[config.mk]
export PLATFORM = ihp-sg13g2
export DESIGN_NAME = pipeline_stall_controller
export DESIGN_NICKNAME = d
export VERILOG_FILES = /design/src/rtl/arm_pipe_pkg.sv /design/src/rtl/sat_counter.sv /design/src/rtl/pipeline_stall_controller.sv
export SDC_FILE = /design/constraint.sdc
export NUM_CORES = 1
export LEC_CHECK = 0
export BUFFER_PORTS_ARGS = -buffer_cell sg13g2_buf_2
export CAP_MARGIN = 20
export CORE_AREA = 20 20 83 86
export CTS_BUF_LIST = sg13g2_buf_8
export DETAILED_ROUTE_END_ITERATION = 12
export DIE_AREA = 0 0 103 106
export MAX_ROUTING_LAYER = Metal4
export SLEW_MARGIN = 40
export SYNTH_ARGS = -nofsm -noshare
export SYNTH_HDL_FRONTEND = slang
export SYNTH_HIERARCHICAL = 1
export SYNTH_SLANG_ARGS = --single-unit
[constraint.sdc]
create_clock -name clk -period 0.97 [get_ports clk]
set_input_delay 0.1455 -clock clk [delete_from_list [all_inputs] [get_ports clk]]
set_output_delay 0.1455 -clock clk [all_outputs]
set_load 0.02 [all_outputs]
[src/rtl/arm_pipe_pkg.sv]
// Shared types and default constants for the ARM pipeline stall control logic.
package arm_pipe_pkg;

   localparam int unsigned MEM_TIMEOUT_DEF = 255;
   localparam int unsigned WAIT_W_DEF      = 8;
   localparam int unsigned CNT_W_DEF       = 32;

   typedef enum logic {
      RUN      = 1'b0,
      MEM_WAIT = 1'b1
   } pipe_state_e;

   typedef struct packed {
      logic freeze_if;
      logic bubble_id;
      logic flush;
      logic freeze_all;
   } pipe_ctrl_t;

endpackage

[src/rtl/sat_counter.sv]
// Event counter that increments once per cycle with inc high and holds at all-ones.
module sat_counter #(
   parameter int unsigned WIDTH = 32
) (
   input  logic             clk,
   input  logic             rst,
   input  logic             inc,
   output logic [WIDTH-1:0] count
);

   logic [WIDTH-1:0] count_q;
   logic [WIDTH-1:0] count_d;

   always_comb begin
      count_d = count_q;
      if (inc && (count_q != {WIDTH{1'b1}})) begin
         count_d = count_q + WIDTH'(1);
      end
   end

   always_ff @(posedge clk or negedge rst) begin
      if (!rst) begin
         count_q <= '0;
      end else begin
         count_q <= count_d;
      end
   end

   assign count = count_q;

endmodule

[src/rtl/pipeline_stall_controller.sv]
// Freeze/bubble/flush generation with a memory-wait FSM and sticky watchdog.
// Statistics counters and their ports exist only when PIPE_STALL_CNT_EN is defined.
module pipeline_stall_controller
   import arm_pipe_pkg::*;
#(
   parameter int unsigned MEM_TIMEOUT = MEM_TIMEOUT_DEF,
   parameter int unsigned WAIT_W      = WAIT_W_DEF
`ifdef PIPE_STALL_CNT_EN
   ,
   parameter int unsigned CNT_W       = CNT_W_DEF
`endif
) (
   input  logic             clk,
   input  logic             rst,
   input  logic             hazard,
   input  logic             branch_taken,
   input  logic             mem_r_en,
   input  logic             mem_w_en,
   input  logic             mem_ready,
   output logic             freeze_if,
   output logic             bubble_id,
   output logic             flush,
   output logic             freeze_all,
   output logic             mem_timeout
`ifdef PIPE_STALL_CNT_EN
   ,
   output logic [CNT_W-1:0] hazard_stall_cnt,
   output logic [CNT_W-1:0] mem_stall_cnt,
   output logic [CNT_W-1:0] flush_cnt
`endif
);

   localparam logic [WAIT_W-1:0] TIMEOUT_VAL = WAIT_W'(MEM_TIMEOUT);

   pipe_state_e       state_q;
   pipe_state_e       state_d;
   logic [WAIT_W-1:0] wait_q;
   logic [WAIT_W-1:0] wait_d;
   logic              timeout_q;
   logic              timeout_d;
   logic              mem_req;
   logic              mstall;
   pipe_ctrl_t        ctrl;

   // Registered state: FSM, consecutive-stall counter, sticky watchdog flag.
   always_ff @(posedge clk or negedge rst) begin
      if (!rst) begin
         state_q   <= RUN;
         wait_q    <= '0;
         timeout_q <= 1'b0;
      end else begin
         state_q   <= state_d;
         wait_q    <= wait_d;
         timeout_q <= timeout_d;
      end
   end

   // The wait counter tallies every stalled cycle, including the first one seen
   // in RUN, so it equals N at the edge ending the N-th consecutive stall.
   always_comb begin
      state_d = state_q;
      wait_d  = '0;
      mstall  = 1'b0;
      mem_req = mem_r_en | mem_w_en;
      case (state_q)
         RUN: begin
            if (mem_req && !mem_ready) begin
               state_d = MEM_WAIT;
               mstall  = 1'b1;
               wait_d  = WAIT_W'(1);
            end
         end
         MEM_WAIT: begin
            if (mem_ready) begin
               state_d = RUN;
            end else begin
               mstall = 1'b1;
               wait_d = (wait_q == TIMEOUT_VAL) ? wait_q : wait_q + WAIT_W'(1);
            end
         end
         default: begin
            state_d = RUN;
         end
      endcase
      // Outputs are held low for as long as reset is asserted.
      mstall    = mstall & rst;
      timeout_d = timeout_q | (mstall && (wait_d == TIMEOUT_VAL));
   end

   // Priority: memory stall over branch flush over hazard bubble.
   always_comb begin
      ctrl            = '0;
      ctrl.freeze_all = mstall;
      ctrl.flush      = rst & branch_taken & ~mstall;
      ctrl.bubble_id  = rst & hazard & ~branch_taken & ~mstall;
      ctrl.freeze_if  = mstall | ctrl.bubble_id;
   end

   assign freeze_if   = ctrl.freeze_if;
   assign bubble_id   = ctrl.bubble_id;
   assign flush       = ctrl.flush;
   assign freeze_all  = ctrl.freeze_all;
   assign mem_timeout = timeout_q;

`ifdef PIPE_STALL_CNT_EN
   sat_counter #(.WIDTH(CNT_W)) u_hazard_cnt (
      .clk   (clk),
      .rst   (rst),
      .inc   (ctrl.bubble_id),
      .count (hazard_stall_cnt)
   );

   sat_counter #(.WIDTH(CNT_W)) u_mem_cnt (
      .clk   (clk),
      .rst   (rst),
      .inc   (ctrl.freeze_all),
      .count (mem_stall_cnt)
   );

   sat_counter #(.WIDTH(CNT_W)) u_flush_cnt (
      .clk   (clk),
      .rst   (rst),
      .inc   (ctrl.flush),
      .count (flush_cnt)
   );
`endif

endmodule

==> summary.md, run 1 <==
| Metric | Value |
|---|---|
| Root buffer cell | buf_8 |
| Post-synthesis simple-gate area fraction | 28.6% |
| 1st-iter DRT viols | 46 |
| Layout cell share with drive strength beyond 1 | about a quarter |
| Sequential cell area | about 500 um2 |
| Number of antenna violations at the first check in global routing | 0 |
| Largest family of logic cells by synthesized area | simple AND/OR/NAND/NOR gates |
| Initial Util | 25.4% |
| Status | finished, final reports clean |
| Tmin final | ~940 ps |
| Main synth FF type | dfrbpq_1 |
| WHS | approximately 230 ps |
| Filler cell count | about 250 |
| Utilization after layout | between 30% and 40% |
| Xor/xnor cell area share of the yosys netlist | around 3.0% |
| Final setup vio count | 0 |
| Placed insts | 75 |
| Max Freq | 1070 MHz |
| Total GRT Usage | about 3.7% |
| Worst Tran Pin Value | slightly above 200 ps |
| Area of the multi-input gates | 443 um2 |
| Dominant cells by area after synthesis | dfrbpq_1 51%, a21oi_1 8.5%, nor3_1 3.8% |
| Mapped Nets | 67 |
| Post-synthesis mux area share | 0% |
| CTS tree | done |
| Final Non-Filler Cells | between 80 and 90 |
| Startpoint Class | flop |
| Well Taps | 0 |
| #FFs+latches synth | 10 |
| Post-synth cell types | 22 |
| Critical Path End Type | primary output |
| Syn-to-layout area delta | 27.8% |
| RSZ-0062 raised after global routing | yes |
| Worst r2r dst | wait_q[3] |
| Hold violation count in the final report | 0 |
| # DRC | 0 |
| I/O pin total | 12 |
| Clock Latency Late Sink | 130 ps |
| Required time worst endpoint | 820 ps |
| Cts bufs inserted | 3 |
| Cell count of the worst reg-to-reg path | 5 |
| Overflow after GRT | 0 |
| Worst Path Arrival | approximately 790 ps |
| Hold crit path type | input port to async pin |
| CP max FO | 5 |
| Area leader, netlist | dfrbpq_1 |
| Die X | 103 um |
| Final Instance Area | roughly 0.0012 mm2 |
| Vias in the first global route | 505 |
| 1st-pass router iterations | 4 |
| First-pass GRT wire length | 2920 um |
| Clk sinks | 10 |
| Clock transition at the registers of the reported paths | ~20 ps |
| MaxCap Viol Count | 0 |
| Die H | roughly 110 um |
| R2r setup slk | 60 ps |
| Slew headroom | between 90% and 100% |
| Mapped cell area | roughly 960 um2 |
| Overall routed net length | 1830 um |
| Ant diodes | 0 |
| Worst vdd ir | approximately 4.4 mV |
| Post-synthesis compound-gate area fraction | 12.9% |
| Post-synth top cells | 10 x dfrbpq_1, 9 x a21oi_1, 5 x inv_1 |
| Avg Synthesized Cell Area | between 15 and 20 um2 |
| Vias per cell | approximately 5.6 |
| Core ar. | between 0.003 and 0.004 mm2 |
| Die area | between 0.01 and 0.015 mm2 |
| Leakage | 165 nW |
| DRT antenna net count | 0 |
| Largest net degree at the start of global routing | 8 |
| Via count | roughly 470 |
| Final Max Slew Viols | 0 |
| Post-layout nets | 91 |
| Post-Syn Instances | 60 |
| Power Dens Cells | around 800 mW/mm2 |
| Seq/Total Area, Yosys | 51.1% |
| Area after DPL | around 0.0011 mm2 |
| WL/cell | 22.1 um |
| Share of the synthesized area in the top cell type | a little over 50% |
| CTS H-tree lvls | 1 |
| IO Port Bufs | 11 |
| YS warnings | 3 |
| Worst setup path class | flop to primary output |
| Max-fanout violation count | 0 |
| R2r startpoint | wait_q[1] |
| Number of core rows | 16 |
| CTS max path bufs | 2 |
| GPL Wtd Cong | 0.696 |
| HPWL after DPL | ~1400 um |
| Count leader, synth | dfrbpq_1 |
| Final worst-path cycle share | between 90 and 100% |
| Fin Clk Skew | ~1.5 ps |
-- what timing repair did --
action / CTS / global route
pin swaps: 1 / 3
setup buffers: 2 / 2
hold buffers: 0 / 0
resized for setup: 2 / 5
endpoints found under the setup margin: 2 / 10
endpoints found under the hold margin: 0 / 0
-- power breakdown --
group	internal, mW	total, mW	switching (mW)
clock	0.230	0.335	0.104
combinational	0.0309	0.0660	0.0351
sequential	0.563	0.569	0.00522
total	0.825	0.970	0.145
-- kinds of logic after synthesis --
family,count (synthesis)
and+or+nand+nor,29
xor gates and xnor gates,2
AOI/OAI and AO/OA,13
buffers and inverters,6
DFF,10
-- per-layer routing --
layer / track usage (%) / share of wire, % / wire, um / vias to the layer above
Metal4: 0 / 0.27 / 5 / 0
Metal1: - / - / - / 263
Metal3: 4.25 / 45 / 832 / 2
Metal2: 6.76 / 54 / 995 / 201
Metal5: - / 0 / 0 / -
-- how the worst max path moves through the flow --
stage,from,to,slack (ps)
6_report,state_q,flush,30
5_1_grt,state_q,flush,-20
4_1_cts,state_q,bubble_id,20
3_5_place_dp,wait_q[1],mem_timeout,50
3_3_place_gp,wait_q[1],wait_q[2],70
2_1_floorplan,wait_q[1],mem_timeout,-2
-- flip-flops by register name (all words and copies together), names as in the netlist --
name	flops
mem_timeout	1
state_q	1
wait_q	8
-- cells in the final DEF (no fill, tap or decap), drive strengths merged, types with 2 or more instances in the layout --
master	netlist	layout
buf	1	23
nor2b	2	2
and2	2	2
nor3	4	4
nand2b	3	3
inv	5	6
nand2	3	3
o21ai	2	2
nand3	3	3
dfrbpq	10	10
and3	2	2
nand4	2	2
nor2	3	3
or2	2	2
a21oi	9	9
-- worst max-delay path, cell delays in order (launching register included) --
cell	delay, ps
dfrbpq_2	200
nor3_2	70
or2_1	110
buf_1	80
and3_1	130
buf_8	80
-- final cells by class --
class                   count  area share [%]
clock buffers               3            5.78
clock inverters             1           0.444
inverters                   5            2.22
multi-input cells          44            36.1
flip-flops and latches     10            40.4
repair buffers             20            15.0
-- per-stage QoR --
step / TNS, ps / total power [mW] / setup WS (ps)
2_1_floorplan: -2.28 / 0.599 / -2.28
3_3_place_gp: 0 / 0.627 / 66.7
3_5_place_dp: 0 / 0.629 / 45.1
4_1_cts: 0 / 0.972 / 15.3
5_1_grt: -43.8 / 1.00 / -23.9
6_report: 0 / 0.970 / 33.8
(Power assumes the default switching activity.)
==> run 2: changes to the inputs <==
--- a/config.mk
+++ b/config.mk
@@ -5,6 +5,7 @@
 export SDC_FILE = /design/constraint.sdc
 export NUM_CORES = 1
 export LEC_CHECK = 0
+export ABC_AREA = 1
 export BUFFER_PORTS_ARGS = -buffer_cell sg13g2_buf_2
 export CAP_MARGIN = 20
 export CORE_AREA = 20 20 83 86
==> run 2 against run 1 <==
  * The flow now finishes with violations (setup timing)
  * Cell count rose by 30%
  * Fmax shrank 14%
  * Hold slack got worse by 9.0 ps
  * Die area stayed put
  * Non-clock buffer count increased by 18
  * Synthesized area is 2.8% higher
  * Largest power group unchanged
==> summary.md, run 2 <==
| Metric | Value |
|---|---|
| Final setup vio count | 3 (was 0) |
| Tmin final | 1090 ps (was 936 ps) |
| Metal4 layer usage reported by global route | 0% (unchanged) |
| 1st-iter DRT viols | 20 (was 46) |
| Total power | 1.01 mW (was 0.970 mW) |
| DRT antenna net count | 0 (unchanged) |
| HPWL after DPL | 1580 um (was 1430 um) |
| Cts bufs inserted | 3 (unchanged) |
| Die H | 106 um (unchanged) |
| Worst Path Arrival | 1100 ps (was 790 ps) |
| Avg Synthesized Cell Area | 14.7 um2 (was 16.0 um2) |
| Most common cell after layout, fill and taps aside | buf_1 (was buf_2) |
| CP max FO | 4 (was 5) |
| Power Dens Cells | 712 mW/mm2 (was 792 mW/mm2) |
| Sw Ratio | 16.1% (was 14.9%) |
| Syn-to-layout area delta | 44.0% (was 27.8%) |
| P_sw | 0.163 mW (was 0.145 mW) |
| Area of the multi-input gates | 488 um2 (was 443 um2) |
| Sequential share of power | 57.9% (was 58.7%) |
| YS warnings | 3 (unchanged) |
| Largest register by flop count | wait_q (unchanged) |
| #FFs+latches synth | 10 (unchanged) |
| Total GRT Usage | 3.97% (was 3.74%) |
| Post-Syn Instances | 67 (was 60) |
| GR Util Metal3 | 3.95% (was 4.25%) |
| Well Taps | 0 (unchanged) |
| Die X | 103 um (unchanged) |
| Overflow after GRT | 0 (unchanged) |
| Grt peak-use layer | Metal2 (unchanged) |
| Count leader, synth | nor2_1 (was dfrbpq_1) |
| DR WL Metal4 | 61 um (was 5 um) |
| Worst setup path class | flop to flop (was flop to primary output) |
| Clock transition at the registers of the reported paths | 20 ps (about the same) |
| Initial Util | 26.1% (was 25.4%) |
| PnR worst setup slack | -125 ps (was 33.8 ps) |
| Worst Tran Pin Value | 150 ps (was 205 ps) |
| Hold crit path type | input port to async pin (unchanged) |
| Vias per cell | 5.08 (was 5.61) |
| CTS H-tree lvls | 1 (unchanged) |
| Filler cell count | 248 (was 252) |
| Share of the synthesized area in the top cell type | 49.7% (was 51.1%) |
| IO Port Bufs | 11 (unchanged) |
| Most frequent cells in the layout | 25 x buf_1, 13 x buf_2, 9 x inv_1, 9 x nor2_1 (was 12 x buf_2, 9 x a21oi_1, 7 x dfrbpq_1, 7 x buf_1, 6 x inv_1) |
| Critical Path End Type | flop (was primary output) |
| Max-fanout violation count | 0 (unchanged) |
| Grt Metal2 use | 7.95% (was 6.76%) |
| Ant diodes | 0 (unchanged) |
| Area leader, netlist | dfrbpq_1 (unchanged) |
| Number of core rows | 16 (unchanged) |
| Layout cell share with drive strength beyond 1 | 34.3% (was 26.5%) |
| WL/cell | 18.7 um (was 22.1 um) |
| Failing checks | setup timing |
| Seq/Total Area, Yosys | 49.7% (was 51.1%) |
| Clk sinks | 10 (unchanged) |
| Status | finished, violations left (was finished, final reports clean) |
| MaxCap Viol Count | 0 (unchanged) |
| First-pass GRT wire length | 3320 um (was 2920 um) |
| Largest net degree at the start of global routing | 7 (was 8) |
| Post-synth cell types | 14 (was 22) |
| Area after DPL | 0.00121 mm2 (was 0.00108 mm2) |
| Metal3 wire length | 808 um (was 832 um) |
| Dominant cells by area after synthesis | dfrbpq_1 50%, nor2_1 11%, inv_1 6.1% (was dfrbpq_1 51%, a21oi_1 8.5%, nor3_1 3.8%) |
| Final Instance Area | 0.00142 mm2 (was 0.00122 mm2) |
| Number of antenna violations at the first check in global routing | 0 (unchanged) |
| Via count | 549 (was 466) |
| 1st-pass router iterations | 4 (unchanged) |
| Main synth FF type | dfrbpq_1 (unchanged) |
| Post-synth top cells | 15 x nor2_1, 11 x inv_1, 10 x dfrbpq_1 (was 10 x dfrbpq_1, 9 x a21oi_1, 5 x inv_1) |
| Clk network pwr share | 31.9% (was 34.5%) |
| CTS max path bufs | 2 (unchanged) |
| Mapped cell area | 985 um2 (was 958 um2) |
| RSZ-0062 raised after global routing | yes (unchanged) |
| Final worst-path cycle share | 113% (was 96.5%) |
| Worst vdd ir | 6.24 mV (was 4.38 mV) |
| CTS tree | done (unchanged) |
| CP Launch Point | wait_q[1] (was state_q) |
| Max reg flops | 8 (unchanged) |
| I/O pin total | 12 (unchanged) |
| Root buffer cell | buf_8 (unchanged) |
| Required time worst endpoint | 980 ps (was 820 ps) |
| # DRC | 0 (unchanged) |
| Die area | 0.0109 mm2 (unchanged) |
| Fin Clk Skew | 1.05 ps (was 1.50 ps) |
| Gate power share | 10.1% (was 6.8%) |
| Overall routed net length | 2020 um (was 1830 um) |
| CTS Hold Bufs | 0 (unchanged) |
| Clock Latency Late Sink | 120 ps (was 130 ps) |
| Core ar. | 0.00377 mm2 (unchanged) |
| Hold violation count in the final report | 0 (unchanged) |
| Startpoint Class | flop (unchanged) |
| Leakage | 153 nW (was 165 nW) |
| GPL Wtd Cong | 0.692 (was 0.696) |
| R2r startpoint | wait_q[1] (unchanged) |
| Max Freq | 913 MHz (was 1070 MHz) |
| Slew headroom | 94.0% (was 91.8%) |
| Final Max Slew Viols | 0 (unchanged) |
| Sequential cell area | 497 um2 (was 495 um2) |
| Mapped Nets | 74 (was 67) |
| Place WS | -93.2 ps (was 45.1 ps) |
| Post-layout nets | 117 (was 91) |
| P_int | 0.847 mW (was 0.825 mW) |
| Metal2 WL | 1150 um (was 995 um) |
| Vias in the first global route | 571 (was 505) |
## run 2: cell count changes after synthesis, sizes merged, moves of 2 or more
cell,before,now
and3,2,0
nand3,3,6
xnor2,1,3
or2,2,0
nand2b,3,0
nor2,3,15
inv,5,11
a21oi,9,6
## run 2: logic make-up (layout without fill, tap and decap cells)
kind of cell | Yosys count | after routing | share of synthesized area [%]
AND/OR/NAND/NOR | 34 | 34 | 30.4
XOR/XNOR | 5 | 5 | 7.37
flip-flops | 10 | 10 | 49.7
AO/OA/AOI/OAI | 7 | 7 | 6.45
buffers and inverters | 11 | 52 | 6.08
## run 2: repair_timing
item                                    CTS  global route
endpoints found under the setup margin    7            12
pin swaps                                 3             8
setup buffers                             6             6
gates cloned                              0             0
resized for setup                         9            11
## run 2: final cells by class
class                      instances  share of cell area (%)
sequential                        10                    35.0
multi-input combinational         46                    34.4
timing repair buffer              38                    21.1
clock buffer                       3                    4.99
inverter                          11                    4.48
## run 2: layer usage
metal / vias to the layer above / part of all wire, %
Metal1: 306 / -
Metal2: 236 / 57
Metal3: 7 / 40
Metal4: 0 / 3.0
Metal5: - / 0
## run 2: metrics by stage
step	util, %	setup TNS [ps]	hold WS, ps	cells
floorplan	-	-22.9	243	67
global placement	32.0	-69.7	272	95
detailed placement	32.0	-263	304	95
CTS	35.6	-148	220	104
global route	37.6	-635	226	108
finish	37.6	-183	223	108
## run 2: worst paths after layout
path / endpoint / slack (ps) / cells after the start
setup / recovery: mem_timeout / -120 / 8
hold / removal: state_q / 220 / 1
setup reg to reg: mem_timeout / -120 / 8
hold reg to reg: mem_timeout / 310 / 2
max in group asynchronous: wait_q[5] / 540 / 2
min in group clk: mem_timeout / 310 / 2
## run 2: power by group through the flow
stage               combinational [mW]  clock, mW  sequential (mW)
detailed placement              0.0875          0            0.585
CTS                             0.0935      0.332            0.584
global placement                0.0853          0            0.583
floorplan                       0.0442          0            0.584
finish                           0.102      0.322            0.585
global route                     0.117      0.347            0.585
## run 2: critical path, cell delays in order, from the launching register on
cell,delay [ps]
dfrbpq_2,190
nand3_1,120
nor3_2,160
buf_1,110
xor2_1,140
a21oi_2,90
nor2_2,50
nand3_1,80
nand2_1,40
==> run 3: changes to the inputs <==
--- a/config.mk
+++ b/config.mk
@@ -9,7 +9,6 @@
 export BUFFER_PORTS_ARGS = -buffer_cell sg13g2_buf_2
 export CAP_MARGIN = 20
 export CORE_AREA = 20 20 83 86
-export CTS_BUF_LIST = sg13g2_buf_8
 export DETAILED_ROUTE_END_ITERATION = 12
 export DIE_AREA = 0 0 103 106
 export MAX_ROUTING_LAYER = Metal4
==> run 3 against run 2 <==
  * The flow still finishes with violations (setup timing)
  * Wire length is 0.35% higher
  * First-iteration DRC count is 15% higher
  * Global-route usage hardly changed
  * Total power shrank 17%
  * Via count down 1.1%
  * Non-clock buffer count decreased by 1
  * Count of clock-buffer cells in the layout unchanged
  * Hold slack got worse by 45 ps
  * Largest cell class is now multi-input gates
  * Highest routed layer unchanged
==> summary.md, run 3 (synthesis results as in run 2) <==
| Metric | Value |
|---|---|
| Number of core rows | 16 (unchanged) |
| HPWL after DPL | 1580 um (unchanged) |
| Crit-path max cell delay | 210 ps (was 190 ps) |
| Total GRT Usage | 3.98% (was 3.97%) |
| Final setup vio count | 7 (was 3) |
| Max-fanout violation count | 0 (unchanged) |
| Worst vdd ir | 2.81 mV (was 6.24 mV) |
| Syn-to-layout area delta | 41.3% (was 44.0%) |
| CP max FO | 4 (unchanged) |
| Initial Util | 26.1% (unchanged) |
| Well Taps | 0 (unchanged) |
| R2r setup slk | -150 ps (was -120 ps) |
| Die X | 103 um (unchanged) |
| Max reg flops | 8 (unchanged) |
| Total power | 0.837 mW (was 1.01 mW) |
| Tmin final | 1120 ps (was 1090 ps) |
| Startpoint Class | flop (unchanged) |
| Filler cell count | 257 (was 248) |
| CTS max path bufs | 2 (unchanged) |
| Worst Tran Pin Value | 164 ps (was 150 ps) |
| Cts bufs inserted | 3 (unchanged) |
| Core ar. | 0.00377 mm2 (unchanged) |
| Worst Path Arrival | 1160 ps (was 1100 ps) |
| Largest net degree at the start of global routing | 7 (unchanged) |
| Overflow after GRT | 0 (unchanged) |
| Hold crit path type | input port to async pin (unchanged) |
| Final Max Slew Viols | 0 (unchanged) |
| Most frequent cells in the layout | 25 x buf_1, 15 x buf_2, 10 x nor2_2 (was 25 x buf_1, 13 x buf_2, 9 x inv_1, 9 x nor2_1) |
| Delay-heaviest family, CP | simple AND/OR/NAND/NOR gates (unchanged) |
| PnR worst setup slack | -150 ps (was -125 ps) |
| Overall routed net length | 2030 um (was 2020 um) |
| Vias in the first global route | 577 (was 571) |
| Area after DPL | 0.00121 mm2 (unchanged) |
| WHS | 178 ps (was 223 ps) |
| Die area | 0.0109 mm2 (unchanged) |
| Hold violation count in the final report | 0 (unchanged) |
| Critical Path End Type | flop (unchanged) |
| MaxCap Viol Count | 0 (unchanged) |
| Power Dens Cells | 601 mW/mm2 (was 712 mW/mm2) |
| CP Launch Point | wait_q[0] (was wait_q[1]) |
| Clock transition at the registers of the reported paths | 60 ps (was 20 ps) |
| Die H | 106 um (unchanged) |
| R2r startpoint | wait_q[0] (was wait_q[1]) |
| Vias per cell | 5.07 (was 5.08) |
| # DRC | 0 (unchanged) |
| Failing checks | setup timing (unchanged) |
| DRT antenna net count | 0 (unchanged) |
| Post-layout nets | 116 (was 117) |
| Number of antenna violations at the first check in global routing | 0 (unchanged) |
| Worst setup path class | flop to flop (unchanged) |
| Most common cell after layout, fill and taps aside | buf_1 (unchanged) |
| Critical Path, Cell by Cell | nand3_1 -> nor3_2 -> buf_1 -> xor2_1 -> a21oi_2 -> nor2_2 -> nand3_1 -> nand2_1 (unchanged) |
| Worst r2r dst | mem_timeout (unchanged) |
| GPL Wtd Cong | 0.692 (unchanged) |
| CP max-delay cell | dfrbpq_2 (unchanged) |
| Slew headroom | 93.4% (was 94.0%) |
| Critical path endpoint | mem_timeout (unchanged) |
| IO Port Bufs | 11 (unchanged) |
| Clock Latency Late Sink | 160 ps (was 120 ps) |
| RSZ-0062 raised after global routing | yes (unchanged) |
| Largest register by flop count | wait_q (unchanged) |
| Levels on crit path | 8 (unchanged) |
| Ant diodes | 0 (unchanged) |
| Fin Clk Skew | 2.08 ps (was 1.05 ps) |
| Leakage | 151 nW (was 153 nW) |
| First-pass GRT wire length | 3310 um (was 3320 um) |
| I/O pin total | 12 (unchanged) |
| CP most frequent cell | nand3_1 (unchanged) |
| WL/cell | 18.9 um (was 18.7 um) |
| Status | finished, violations left (unchanged) |
| 1st-iter DRT viols | 23 (was 20) |
| Final worst-path cycle share | 115% (was 113%) |
| 1st-pass router iterations | 4 (unchanged) |
| CTS H-tree lvls | 1 (unchanged) |
| Layout cell share with drive strength beyond 1 | 39.3% (was 34.3%) |
| CTS Hold Bufs | 0 (unchanged) |
| Final Instance Area | 0.00139 mm2 (was 0.00142 mm2) |
| Buf/Inv on CP | 1 (unchanged) |
| Required time worst endpoint | 1010 ps (was 980 ps) |
| Clk sinks | 10 (unchanged) |
| CTS tree | done (unchanged) |
| Via count | 543 (was 549) |
| Max Freq | 893 MHz (was 913 MHz) |
| Cell count of the worst reg-to-reg path | 8 (unchanged) |
| Root buffer cell | buf_2 (was buf_8) |
run 3: cell types whose count changed in the layout (fill, tap and decap cells not counted), sizes merged:
cell  delta
buf      -1
run 3: worst min path at each step:
stage / startpoint / end / slack, ps
after floorplan: rst / mem_timeout / 240
after global placement: mem_timeout / mem_timeout / 270
after detailed placement: mem_timeout / mem_timeout / 300
after CTS: rst / state_q / 180
after global routing: rst / state_q / 170
final: rst / state_q / 180
run 3: report_power, final:
group	switching [mW]	internal (mW)	total [mW]
logic	0.0641	0.0482	0.112
clock network	0.0802	0.0615	0.142
registers	0.00935	0.573	0.582
total	0.154	0.683	0.837
run 3: final cells by class:
| cell class | count | area [um2] | share of cell area (%) |
|---|---|---|---|
| clock buffers | 3 | 27.2 | 1.96 |
| inverters | 11 | 63.5 | 4.56 |
| multi-input cells | 46 | 512 | 36.8 |
| flip-flops and latches | 10 | 499 | 35.9 |
| repair buffers | 37 | 290 | 20.9 |
run 3: layer usage:
layer	routed length, um	GRT usage, %
Metal2	1140	8.00
Metal3	805	3.95
Metal4	79	0
Metal5	0	-
run 3: metrics by stage:
step                      util (%)  setup TNS [ps]  std cells  setup slack [ps]
after floorplan                  -           -22.9         67             -22.9
after global placement        32.0           -69.7         95             -42.4
after detailed placement      32.0            -263         95             -93.2
after CTS                     33.6            -369        101              -104
after global routing          36.9           -1080        107              -207
final                         36.9            -452        107              -150
run 3: what timing repair did:
item | in CTS | in global routing
pin swaps | 3 | 12
setup endpoints to repair | 10 | 12
setup buffers | 3 | 8
resized for setup | 5 | 20
gates cloned | 0 | 0
